File: src/rtl/fetch_sequencer.sv
// ---------------------------------------------------------------------------
// fetch_sequencer
//   Front-end controller for the PC register. Chooses which next-PC source the
//   PC generator loads (PCSrcs) and when it loads (enable). It also drives the
//   four candidate next-PC buses and the IF/ID flush pulses. A redirect that
//   arrives during a stall is held and replayed once the stall clears. HALT
//   parks the front end until reset.
//
//   Optional build macro: FETCH_SEQ_STATS_EN adds the redirect_cnt and
//   stall_cnt saturating counters.
//
// Ports
//   CLK           clock, all state updates on posedge
//   reset         synchronous, active-high
//   pc            current PC fed back from the PC register
//   stall         pipeline/memory stall; fetch must not advance
//   halt          HALT decoded in ID
//   br_req/br_target  taken branch resolved in EX
//   jr_req/jr_target  JR in ID
//   j_req/j_target    J/JAL in ID
//   PCSrcs        00=JR, 01=J/JAL, 10=branch, 11=sequential
//   enable        PC register load enable
//   pc0..pc3      candidate buses: JR, J, branch, pc+1
//   flush_if      kill the IF instruction (1-cycle pulse)
//   flush_id      kill the ID instruction (1-cycle pulse)
//   halted        high while halted
//   redirect_cnt  (FETCH_SEQ_STATS_EN) enabled redirects, replays included
//   stall_cnt     (FETCH_SEQ_STATS_EN) RUN/HOLD cycles with enable low
// ---------------------------------------------------------------------------
module fetch_sequencer #(
  parameter int INST_MEM_WIDTH = 14
) (
  input  logic                      CLK,
  input  logic                      reset,
  input  logic [INST_MEM_WIDTH-1:0] pc,
  input  logic                      stall,
  input  logic                      halt,
  input  logic                      br_req,
  input  logic [INST_MEM_WIDTH-1:0] br_target,
  input  logic                      jr_req,
  input  logic [INST_MEM_WIDTH-1:0] jr_target,
  input  logic                      j_req,
  input  logic [INST_MEM_WIDTH-1:0] j_target,
  output logic [1:0]                PCSrcs,
  output logic                      enable,
  output logic [INST_MEM_WIDTH-1:0] pc0,
  output logic [INST_MEM_WIDTH-1:0] pc1,
  output logic [INST_MEM_WIDTH-1:0] pc2,
  output logic [INST_MEM_WIDTH-1:0] pc3,
  output logic                      flush_if,
  output logic                      flush_id,
  output logic                      halted
`ifdef FETCH_SEQ_STATS_EN
  ,
  output logic [31:0]               redirect_cnt,
  output logic [31:0]               stall_cnt
`endif
);

  localparam logic [1:0] SRC_JR  = 2'b00;
  localparam logic [1:0] SRC_J   = 2'b01;
  localparam logic [1:0] SRC_BR  = 2'b10;
  localparam logic [1:0] SRC_SEQ = 2'b11;
  localparam logic [INST_MEM_WIDTH-1:0] PC_ONE = INST_MEM_WIDTH'(1);

  typedef enum logic [1:0] {
    ST_BOOT   = 2'b00,
    ST_RUN    = 2'b01,
    ST_HOLD   = 2'b10,
    ST_HALTED = 2'b11
  } state_t;

  state_t                      r_state;
  state_t                      w_state_nxt;
  logic                        r_pend_vld;
  logic [1:0]                  r_pend_src;
  logic [INST_MEM_WIDTH-1:0]   r_pend_target;
  logic                        w_pend_load;
  logic                        w_pend_clr;
  logic [1:0]                  w_pend_src_nxt;
  logic [INST_MEM_WIDTH-1:0]   w_pend_target_nxt;
  logic                        w_replay;

  // State and pending-redirect registers
  always_ff @(posedge CLK) begin
    if (reset) begin
      r_state       <= ST_BOOT;
      r_pend_vld    <= 1'b0;
      r_pend_src    <= SRC_SEQ;
      r_pend_target <= '0;
    end else begin
      r_state <= w_state_nxt;
      if (w_pend_clr) begin
        r_pend_vld <= 1'b0;
      end else if (w_pend_load) begin
        r_pend_vld    <= 1'b1;
        r_pend_src    <= w_pend_src_nxt;
        r_pend_target <= w_pend_target_nxt;
      end
    end
  end

  // Next-state, redirect arbitration and control outputs
  always_comb begin
    w_state_nxt       = r_state;
    PCSrcs            = SRC_SEQ;
    enable            = 1'b0;
    flush_if          = 1'b0;
    flush_id          = 1'b0;
    halted            = 1'b0;
    w_pend_load       = 1'b0;
    w_pend_clr        = 1'b0;
    w_pend_src_nxt    = SRC_SEQ;
    w_pend_target_nxt = '0;
    w_replay          = 1'b0;
    case (r_state)
      ST_BOOT: begin
        // One dead cycle; a stall here has no effect.
        w_state_nxt = ST_RUN;
      end
      ST_RUN: begin
        if (stall) begin
          // Capture the winning redirect. A halt under stall is not held:
          // the frozen pipeline presents it again once the stall clears.
          if (br_req) begin
            w_pend_load       = 1'b1;
            w_pend_src_nxt    = SRC_BR;
            w_pend_target_nxt = br_target;
            w_state_nxt       = ST_HOLD;
          end else if (jr_req) begin
            w_pend_load       = 1'b1;
            w_pend_src_nxt    = SRC_JR;
            w_pend_target_nxt = jr_target;
            w_state_nxt       = ST_HOLD;
          end else if (j_req) begin
            w_pend_load       = 1'b1;
            w_pend_src_nxt    = SRC_J;
            w_pend_target_nxt = j_target;
            w_state_nxt       = ST_HOLD;
          end else begin
            w_state_nxt = ST_RUN;
          end
        end else if (br_req) begin
          PCSrcs   = SRC_BR;
          enable   = 1'b1;
          flush_if = 1'b1;
          flush_id = 1'b1;
        end else if (jr_req) begin
          PCSrcs   = SRC_JR;
          enable   = 1'b1;
          flush_if = 1'b1;
        end else if (j_req) begin
          PCSrcs   = SRC_J;
          enable   = 1'b1;
          flush_if = 1'b1;
        end else if (halt) begin
          w_state_nxt = ST_HALTED;
        end else begin
          enable = 1'b1;
        end
      end
      ST_HOLD: begin
        if (stall) begin
          // Only a branch (older instruction, resolved in EX) may displace a
          // held JR/J; a held branch is never displaced.
          if (br_req && (r_pend_src != SRC_BR)) begin
            w_pend_load       = 1'b1;
            w_pend_src_nxt    = SRC_BR;
            w_pend_target_nxt = br_target;
          end else begin
            w_pend_load = 1'b0;
          end
        end else if (r_pend_vld) begin
          // Replay: live requests are ignored this cycle.
          w_replay    = 1'b1;
          PCSrcs      = r_pend_src;
          enable      = 1'b1;
          flush_if    = 1'b1;
          flush_id    = (r_pend_src == SRC_BR);
          w_pend_clr  = 1'b1;
          w_state_nxt = ST_RUN;
        end else begin
          w_state_nxt = ST_RUN;
        end
      end
      ST_HALTED: begin
        halted = 1'b1;
      end
      default: begin
        w_state_nxt = ST_BOOT;
      end
    endcase
  end

  // Candidate next-PC buses; the held target overrides its bus during replay
  always_comb begin
    pc3 = pc + PC_ONE;
    if (w_replay && (r_pend_src == SRC_JR)) begin
      pc0 = r_pend_target;
    end else begin
      pc0 = jr_target;
    end
    if (w_replay && (r_pend_src == SRC_J)) begin
      pc1 = r_pend_target;
    end else begin
      pc1 = j_target;
    end
    if (w_replay && (r_pend_src == SRC_BR)) begin
      pc2 = r_pend_target;
    end else begin
      pc2 = br_target;
    end
  end

`ifdef FETCH_SEQ_STATS_EN
  logic w_redirect_evt;
  logic w_stall_evt;

  assign w_redirect_evt = enable && (PCSrcs != SRC_SEQ);
  assign w_stall_evt    = !enable && ((r_state == ST_RUN) || (r_state == ST_HOLD));

  // Saturating event counters
  always_ff @(posedge CLK) begin
    if (reset) begin
      redirect_cnt <= 32'd0;
      stall_cnt    <= 32'd0;
    end else begin
      if (w_redirect_evt && (redirect_cnt != 32'hFFFF_FFFF)) begin
        redirect_cnt <= redirect_cnt + 32'd1;
      end
      if (w_stall_evt && (stall_cnt != 32'hFFFF_FFFF)) begin
        stall_cnt <= stall_cnt + 32'd1;
      end
    end
  end
`endif

endmodule

File: config.mk
export PLATFORM = ihp-sg13g2
export DESIGN_NAME = fetch_sequencer
export DESIGN_NICKNAME = d
export VERILOG_FILES = /design/src/rtl/fetch_sequencer.sv
export SDC_FILE = /design/constraint.sdc
export NUM_CORES = 1
export LEC_CHECK = 0
export ABC_AREA = 1
export BUFFER_PORTS_ARGS = -buffer_cell sg13g2_buf_2
export CORE_UTILIZATION = 42
export DETAILED_ROUTE_END_ITERATION = 16
export PLACE_DENSITY = 0.76
export SLEW_MARGIN = 20
export SYNTH_ARGS = -nofsm -noshare
export SYNTH_HDL_FRONTEND = slang
export SYNTH_SLANG_ARGS = --single-unit
export TNS_END_PERCENT = 10
File: constraint.sdc
create_clock -name CLK -period 4.5 [get_ports CLK]
set_clock_uncertainty 0.2 [all_clocks]
set_input_delay 0.9 -clock CLK [delete_from_list [all_inputs] [get_ports CLK]]
set_output_delay 0.9 -clock CLK [all_outputs]
set_load 0.1 [all_outputs]
; ---- After elaboration in Yosys (flattened, before gate mapping)
; Cells that the tools add are included.
; W data, S select, Z words.
[word_totals]
elab_cells = 82
reg_bits = 19
out_inout_bits = 62
[classes]
reduce_logical = 10
n_mux = 55
add_sub_neg = 1
bitwise_logic = 1
n_eq_ne = 11
[ops]
columns = cell, count
row1 = $mux W14, 9
row2 = $mux W2, 16
row3 = $pmux W14 S2, 1
row4 = $mux W1, 22
row5 = $add A14 B1 Y14 const B, 1
row6 = $ne A3 B3 Y1 const B, 4
row7 = $pmux W1 S2, 4
row8 = $pmux W2 S2, 2
row9 = $eq A2 B2 Y1 const B, 3
row10 = $pmux W2 S3, 1
row11 = $reduce_and A6 Y1, 1
row12 = $eq A2 B1 Y1 const B, 2
row13 = $logic_and A1 B1 Y1, 4
row14 = $logic_not A2 Y1, 2
row15 = $ne A2 B2 Y1 const B, 2
row16 = $reduce_bool A3 Y1, 1
row17 = $reduce_and A2 Y1, 1
row18 = $reduce_or A2 Y1, 1
row19 = $not A1 Y1, 1

; ---- Depth between registers and ports, before layout
; Gate-level depths: netlist (run 1).
[logic_depth]
ltp_word = 6
depth_mapped = 11

; ---- Worst setup path before layout (run 1)
; No wires, ideal clock.
[synth_timing]
kind = input to output
from = in stall
to = out pc0[10]
arrival_ps = 2361
t_required_ps = 3400
slack_ps = 1039
path_buffers = 1
stages = 6
path_cell_list = inv_1 -> nand4_1 -> nor2_1 -> nand2_2 -> buf_1 -> o21ai_1
[synth_between]
elab_chain_len = 4
[synth_lines]
columns = element, line_no
row1 = "start, declared", 36  ; input logic stall,
row2 = $mux W1, 163  ; if (stall) begin
row3 = $mux W1, 116  ; case (r_state)
row4 = $logic_and A1 B1 Y1, 198  ; if (w_replay && (r_pend_src == SRC_JR)) begin
row5 = $mux W14, 198
row6 = "end, declared", 46  ; output logic [INST_MEM_WIDTH-1:0] pc0,
; Every way passes these cells.

; ---- Worst setup path in the final report (run 1)
[layout_timing]
from = in stall
to = out pc1[2]
[layout_between]
elab_chain_len = 4
[layout_lines]
columns = element, line_no
row1 = $mux W1, 163
row2 = $mux W1, 116
row3 = $logic_and A1 B1 Y1, 203  ; if (w_replay && (r_pend_src == SRC_J)) begin
row4 = $mux W14, 203
row5 = "end, declared", 47  ; output logic [INST_MEM_WIDTH-1:0] pc1,
; Every way passes these cells.

==> flow_summary.yaml, run 1 <==
floorplanning:
  fp.dieArea_um2: 15100
  die_y_um: 123
  initial_core_util_pct: 44.7
  die-width_um: 123
  placementRows: 22
  nWellTaps: 0
  io_pins: 125
  core_area_um2: 7260
placement:
  dp_hpwl_mm: 8.54
  place.port_buffers: 124
  gp_congestion: 0.581
  dp_slack_ps: 1120
yosys:
  muxShareOfSynthArea_pct: 0
  ys_types: 24
  synth-compound-area-share_pct: 24.6
  netlist_area_um2: 3250
  ys_seq_elements: 19
  synth_commonest_cells: "nand2_1, o21ai_1, inv_1"
  synth-xor-area-share_pct: 4.02
  ys_seq_area_share_pct: 28.7
  post-synth-top-count-cell: "nand2_1"
  synth_cells: 296
  synth-simple-area-share_pct: 32.8
  synth_area_leaders: "dfrbpq_1, nand2_1, o21ai_1"
  synth_largest_area_cell: "dfrbpq_1"
  ys_warn_count: 1
  avgSynthCellArea_um2: 11.0
  synth_flop_cell: "dfrbpq_1"
  synth_top_area_share_pct: 28.7
  synth_comb_area_leader: "simple AND/OR/NAND/NOR gates"
critical_path:
  worstSetupStartpointType: "input pin"
  crit_path_max_fanout: 8
  worstRegToRegCells: 9
  critPathArrivalTime_ps: 2330
  required_ps: 3400
  reg2reg_slack_ps: 2800
  crit_buf_inv: 5
  path_class: "input pin to primary output"
  r2r_end: "r_pend_target[5]"
  timing.rr.start: "r_state[1]"
  worstPathCellList: "buf_2 > inv_1 > nand4_1 > nor2_1 > nand2_2 > buf_1 > buf_1 > o21ai_1 > buf_2"
  critical_path.startpoint: "stall"
  cp_slowest_cell: "buf_2"
  cpPeakStageDelay_ps: 240
  path_delay_family: "buffers and inverters"
  critPathCaptureType: "primary output"
pwr:
  p_leak_nw: 187
  p_per_area_nw_per_um2: 121
  p_sw_share_pct: 38.6
  ir_drop_uv: 1620
  pwr-share-clk_pct: 14.8
  p_comb_share_pct: 39.9
  p_switching_w: 0.000215
  seqPwrFrac_pct: 45.3
  p_int_w: 0.000342
min_path:
  min_from: "r_pend_vld"
  whs_path_depth: 2
  hold_end: "r_pend_vld"
  holdCritPathClass: "register to register"
clocking:
  clkLatencyLatePin_ps: 180
  numCtsBuffers: 5
  tritoncts: "done"
  cts_setup_buffers: 0
  cts_resized: 0
  hold_buffers: 0
  clock_sinks: 19
  htree_levels: 2
  cts_buffer_depth: 2
  clkTransAtPathRegs_ps: 40
  cts_root_buf: "buf_4"
timing:
  maxClockFrequency_mhz: 292
  worst_slew_pin_slew_ps: 234
  fin_tns_setup_ps: 0
  rsz0062_at_grt: "false"
  fanout_violations: 0
  setup_violations: 0
  fin_crit_ps: 3430
  relSlewSlack_pct: 90.7
  worst_slack_ps: 1070
  fin_crit_sh_pct: 76.1
  hold_viol: 0
  drv_slew: 0
run_status:
  status: "finished clean"
detailed_routing:
  wl_per_cell_um: 22.2
  drt-pass1-iter-count: 4
  drtIter0Drc: 215
  drt.antenna.violating_nets: 0
  wl_metal3_mm: 4.69
  wl_metal4_um: 328
  routedLengthmetal2_mm: 4.93
  drt-total-wl_mm: 9.95
  highest_layer: "Metal4"
  vias_per_cell: 5.41
  drc: 0
  via_count: 2423
final_layout:
  drive_gt1_share_pct: 30.4
  regArea_um2: 931
  area_growth_pct: 41.9
  fillCellCount: 432
  diodes: 0
  multi_input_area_um2: 1990
  final_nets: 512
global_route:
  grt-ovfl-total: 0
  grt_usage_pct: 8.84
  grt_pass1_wl_mm: 15.2
  antenna_found_initial: 0
  grt_pass1_vias: 2395
  grt_max_degree: 9
flow_run:
  drv_cap: 0
## worst max path at each step
stage	endpoint	depth (start not counted)
2_1_floorplan	pc0[10]	6
3_3_place_gp	pc1[1]	9
3_5_place_dp	pc1[2]	9
4_1_cts	pc1[2]	9
5_1_grt	pc1[13]	9
6_report	pc1[2]	9
## cell type report
cell class	count	share of cell area (%)
Sequential cell	19	20.2
Timing Repair Buffer	142	27.3
Clock buffer	5	1.58
Multi-Input combinational cell	224	43.3
Tie cell	19	2.99
Clock inverter	1	0.118
Inverter	38	4.53
## layout by cell type (no fill, tap or decap), types with 7 or more instances in the layout
master	count
tiehi	19
a221oi_1	14
inv_1	38
nand2_1	85
o21ai_1	44
dfrbpq_1	19
a21oi_1	18
nand3_1	7
nor2_1	27
buf_2	124
buf_1	18
## tightest hold or removal path, stage by stage (launching register included)
cell and delay [ps]:
dfrbpq_1 190, nor2_1 80, nor3_1 40
## cell families (layout without fill, tap and decap cells)
group                     after synthesis  in the layout
and+or+nand+nor                       136            136
AOI/OAI and AO/OA                      79             79
buffers and inverters                  52            186
DFF                                    19             19
xor gates and xnor gates                9              9
other                                   1             19
## power by group through the flow
stage / clock (W) / sequential (W) / combinational [W]
global placement: 0 / 0.000255 / 0.000220
global route: 0.0000919 / 0.000253 / 0.000236
detailed placement: 0 / 0.000255 / 0.000222
finish: 0.0000825 / 0.000252 / 0.000222
CTS: 0.0000836 / 0.000252 / 0.000222
floorplan: 0 / 0.000253 / 0.000162
## per-stage QoR
stage / total power [W] / std cells / cell area (um2) / hold slack (ps) / utilization [%]
floorplan: 0.000415 / 314 / 3380 / 85.1 / -
finish: 0.000557 / 448 / 4600 / 145 / 63.4
detailed placement: 0.000476 / 442 / 4530 / 121 / 62.3
CTS: 0.000558 / 448 / 4600 / 134 / 63.4
global route: 0.000581 / 448 / 4600 / 157 / 63.4
global placement: 0.000475 / 442 / 4530 / 108 / 62.3
## flip-flops by register name, summed over array words and instances (netlist names)
name / count
r_pend_vld: 1
r_state: 2
r_pend_src: 2
r_pend_target: 14
## per-layer routing
layer | track usage [%] | vias up
Metal3 | 14.3 | 82
Metal2 | 22.0 | 1068
Metal1 | - | 1273
Metal5 | 0 | -
Metal4 | 0 | 0
No activity file was read; power rests on OpenSTA's default activity.
==> run 2: changes to the inputs <==
Settings changed: PLACE_DENSITY 0.76 to 0.79.
Clock period 4.5 ns to 3.1 ns, I/O delays scaled along.
==> flow_summary.yaml, run 2 (same netlist as run 1, synthesis figures left out) <==
final_layout:
  drive_gt1_share_pct: 30.2
  mostFrequentLayoutCells: "buf_2, nand2_1, o21ai_1"
  area_growth_pct: 42.5
  final_nets: 515
  fillCellCount: 415
  top_regs: "r_pend_target: 14 flops, r_pend_src: 2 flops, r_state: 2 flops"
  final_cells: 451
  largest_register_ffs: 14
  layout_commonest_cell: "buf_2"
  regArea_um2: 931
  largest-register: "r_pend_target"
  multi_input_area_um2: 1990
  utilization_pct: 63.7
  diodes: 0
floorplanning:
  fp.dieArea_um2: 15100
  core_area_um2: 7260
  nWellTaps: 0
  initial_core_util_pct: 44.7
  placementRows: 22
  die_y_um: 123
  io_pins: 125
  die-width_um: 123
placement:
  gp_congestion: 0.583
  dp_hpwl_mm: 8.49
  dp_cells: 445
  place.port_buffers: 124
critical_path:
  required_ps: 2280
  critPathCaptureType: "primary output"
  timing.rr.start: "r_state[1]"
  worstSetupStartpointType: "input pin"
  path_class: "input pin to primary output"
  critPathArrivalTime_ps: 1960
  critical_path.startpoint: "stall"
  crit_path_max_fanout: 8
clocking:
  tritoncts: "done"
  htree_levels: 2
  clkLatencyLatePin_ps: 190
  cts_resized: 0
  cts_root_buf: "buf_4"
  clkTransAtPathRegs_ps: 40
  cts_setup_buffers: 0
  cts_buffer_depth: 2
  numCtsBuffers: 5
  hold_buffers: 0
  clock_sinks: 19
pwr:
  seqPwrFrac_pct: 45.2
  p_int_w: 0.000496
  p_switching_w: 0.000313
  pwr-share-clk_pct: 14.9
  p_comb_share_pct: 39.9
  ir_drop_uv: 6050
  p_per_area_nw_per_um2: 175
  p_sw_share_pct: 38.7
  p_leak_nw: 188
timing:
  drv_slew: 0
  fin_tns_setup_ps: 0
  fanout_violations: 0
  setup_violations: 0
  relSlewSlack_pct: 89.8
  maxClockFrequency_mhz: 359
  hold_viol: 0
  worst_slew_pin_slew_ps: 256
  rsz0062_at_grt: "false"
  fin_crit_sh_pct: 89.8
  fin_crit_ps: 2780
detailed_routing:
  vias_per_cell: 5.29
  drt.antenna.violating_nets: 0
  drtIter0Drc: 140
  wl_per_cell_um: 21.8
  drc: 0
  drt-total-wl_mm: 9.83
  via_count: 2386
  drt-pass1-iter-count: 4
flow_run:
  drv_cap: 0
global_route:
  grt_pass1_wl_mm: 15.3
  antenna_found_initial: 0
  grt_usage_pct: 8.81
  grt_pass1_vias: 2421
  grt_max_degree: 9
  grt-ovfl-total: 0
min_path:
  min_from: "r_pend_vld"
  holdCritPathClass: "register to register"
run_status:
  status: "finished clean"
-- run 2: cell count changes in the layout (fill, tap and decap cells not counted), sizes merged --
cell and delta:
buf +3
-- run 2: power groups by stage --
stage                     Clock, W  Combinational (W)  Sequential (W)
final                     0.000120           0.000323        0.000366
after detailed placement         0           0.000322        0.000370
after global routing      0.000132           0.000343        0.000367
after CTS                 0.000123           0.000322        0.000366
after global placement           0           0.000318        0.000370
after floorplan                  0           0.000236        0.000367
-- run 2: routing by layer --
layer | vias to the layer above | wire length, um | track usage, %
Metal5 | - | 0 | 0
Metal4 | 0 | 257 | 0.0614
Metal3 | 61 | 4710 | 15.1
Metal2 | 1048 | 4860 | 20.8
Metal1 | 1277 | - | -
-- run 2: area by class of cell --
type,count,share of cell area [%]
multi-input cells,224,43.1
clock buffers,5,1.57
flip-flops and latches,19,20.1
inverters,38,4.51
repair buffers,145,27.6
tie cells,19,2.98
clock inverters,1,0.118
-- run 2: worst max-delay path, cell delays in order --
cell     delay (ps)
buf_2            70
inv_1            70
nand4_1         200
nor2_1          200
nand2_2         130
buf_1           150
buf_1           160
o21ai_1         130
buf_2           250
-- run 2: stage by stage --
step / cell area, um2 / setup WS, ps / hold WS, ps / total power [W]
after floorplan: 3380 / 199 / 85.1 / 0.000603
after global routing: 4630 / 160 / 163 / 0.000842
after detailed placement: 4550 / 341 / 107 / 0.000692
after global placement: 4550 / 381 / 105 / 0.000688
final: 4630 / 316 / 125 / 0.000809
after CTS: 4630 / 331 / 120 / 0.000811
-- run 2: worst paths after layout --
kind | endpoint | slack (ps) | depth (start not counted)
min | r_pend_vld | 130 | 2
max | pc1[2] | 320 | 9
max reg2reg | r_pend_target[13] | 1410 | 9
min reg2reg | r_pend_vld | 130 | 2
==> run 3: changes to the inputs <==
Settings changed: RECOVER_POWER from default to 100.
==> flow_summary.yaml, run 3 (same netlist as run 1, synthesis figures left out) <==
critical_path:
  critPathArrivalTime_ps: 2050
  reg2reg_slack_ps: 1420
  path_class: "input pin to primary output"
  cp_slowest_cell: "buf_1"
  timing.rr.start: "r_state[1]"
  cpPeakStageDelay_ps: 350
  worstRegToRegCells: 9
  r2r_end: "r_pend_target[13]"
  crit_buf_inv: 2
  required_ps: 2280
  path_delay_family: "simple AND/OR/NAND/NOR gates"
  critPathCaptureType: "primary output"
  crit_path_max_fanout: 4
  worstSetupStartpointType: "input pin"
  worstPathCellList: "buf_2 > nand2_2 > nor3_2 > nand3_1 > nor3_2 > nand3_1 > nor3_2 > nand3_1 > nand2_1 > buf_1"
global_route:
  grt_pass1_wl_mm: 15.3
  grt_max_degree: 9
  grt_pass1_vias: 2421
  grt-ovfl-total: 0
  grt_usage_pct: 8.81
  antenna_found_initial: 0
floorplanning:
  core_area_um2: 7260
  io_pins: 125
  die-width_um: 123
  initial_core_util_pct: 44.7
  fp.dieArea_um2: 15100
  nWellTaps: 0
  placementRows: 22
  die_y_um: 123
final_layout:
  final_cells: 451
  largest_register_ffs: 14
  utilization_pct: 62.4
  final_nets: 515
  layout_commonest_cell: "nand2_1"
  drive_gt1_share_pct: 18.4
  largest-register: "r_pend_target"
  mostFrequentLayoutCells: "nand2_1, buf_1, buf_2"
  top_regs: "r_pend_target: 14 flops, r_pend_src: 2 flops, r_state: 2 flops"
  fillCellCount: 443
  diodes: 0
  area_growth_pct: 39.6
clocking:
  clock_sinks: 19
  cts_resized: 0
  hold_buffers: 0
  clkLatencyLatePin_ps: 190
  cts_setup_buffers: 0
  numCtsBuffers: 5
  clkTransAtPathRegs_ps: 40
  cts_buffer_depth: 2
  tritoncts: "done"
  htree_levels: 2
  cts_root_buf: "buf_4"
detailed_routing:
  routedLengthmetal2_mm: 4.84
  drc: 0
  wl_metal4_um: 237
  via_count: 2391
  drt-total-wl_mm: 9.78
  drtIter0Drc: 117
  wl_per_cell_um: 21.7
  drt-pass1-iter-count: 4
  drt.antenna.violating_nets: 0
  wl_metal3_mm: 4.71
  vias_per_cell: 5.30
pwr:
  pwr-share-clk_pct: 15.1
  p_switching_w: 0.000312
  p_sw_share_pct: 39.1
  p_comb_share_pct: 39.2
  p_per_area_nw_per_um2: 176
  p_int_w: 0.000487
  p_leak_nw: 187
  seqPwrFrac_pct: 45.8
  ir_drop_uv: 2760
min_path:
  hold_end: "r_pend_vld"
  min_from: "r_pend_vld"
  whs_path_depth: 2
  holdCritPathClass: "register to register"
timing:
  drv_slew: 0
  hold_viol: 0
  setup_violations: 0
  relSlewSlack_pct: 82.6
  fanout_violations: 0
  fin_tns_setup_ps: 0
  maxClockFrequency_mhz: 348
  rsz0062_at_grt: "false"
  fin_crit_sh_pct: 92.7
  fin_crit_ps: 2870
  worst_slew_pin_slew_ps: 436
placement:
  dp_hpwl_mm: 8.49
  gp_congestion: 0.583
  dp_cells: 445
  place.port_buffers: 124
run_status:
  status: "finished clean"
flow_run:
  drv_cap: 0
run 3: stage by stage:
stage | area (um2) | hold slack [ps] | setup WS (ps) | power (W)
after floorplan | 3380 | 85.1 | 199 | 0.000603
after global routing | 4530 | 163 | 82.6 | 0.000833
after detailed placement | 4550 | 107 | 341 | 0.000692
final | 4530 | 125 | 226 | 0.000800
after CTS | 4630 | 120 | 331 | 0.000811
after global placement | 4550 | 105 | 381 | 0.000688
run 3: how the worst max path moves through the flow:
stage | slack [ps] | from | endpoint | cells after the start
global route | 80 | pc[0] | pc3[13] | 10
CTS | 330 | stall | pc1[13] | 9
detailed placement | 340 | stall | pc1[13] | 9
floorplan | 200 | stall | pc0[10] | 6
global placement | 380 | stall | pc1[1] | 9
finish | 230 | pc[0] | pc3[13] | 10
run 3: final cells by class:
type,instances,area (um2),area share [%]
clock buffers,5,72.6,1.60
tie cells,19,138,3.04
repair buffers,145,1180,26.1
multi-input cells,224,1990,44.0
inverters,38,207,4.57
flip-flops and latches,19,931,20.5
clock inverters,1,5.44,0.120
run 3: power groups by stage:
stage	logic, W	registers, W	clock network [W]
2_1_floorplan	0.000236	0.000367	0
3_3_place_gp	0.000318	0.000370	0
3_5_place_dp	0.000322	0.000370	0
4_1_cts	0.000322	0.000366	0.000123
5_1_grt	0.000334	0.000367	0.000132
6_report	0.000313	0.000366	0.000120
run 3: tightest hold or removal path, delay by kind of cell (launching register included):
kind / cells / cell delay, ps
flip-flops: 1 / 190
AND/OR/NAND/NOR: 2 / 100
run 3: layer usage:
layer | track usage, % | part of all wire (%) | vias up
Metal5 | 0 | 0 | -
Metal4 | 0.0614 | 2.4 | 0
Metal3 | 15.1 | 48 | 56
Metal2 | 20.8 | 49 | 1058
Metal1 | - | - | 1277
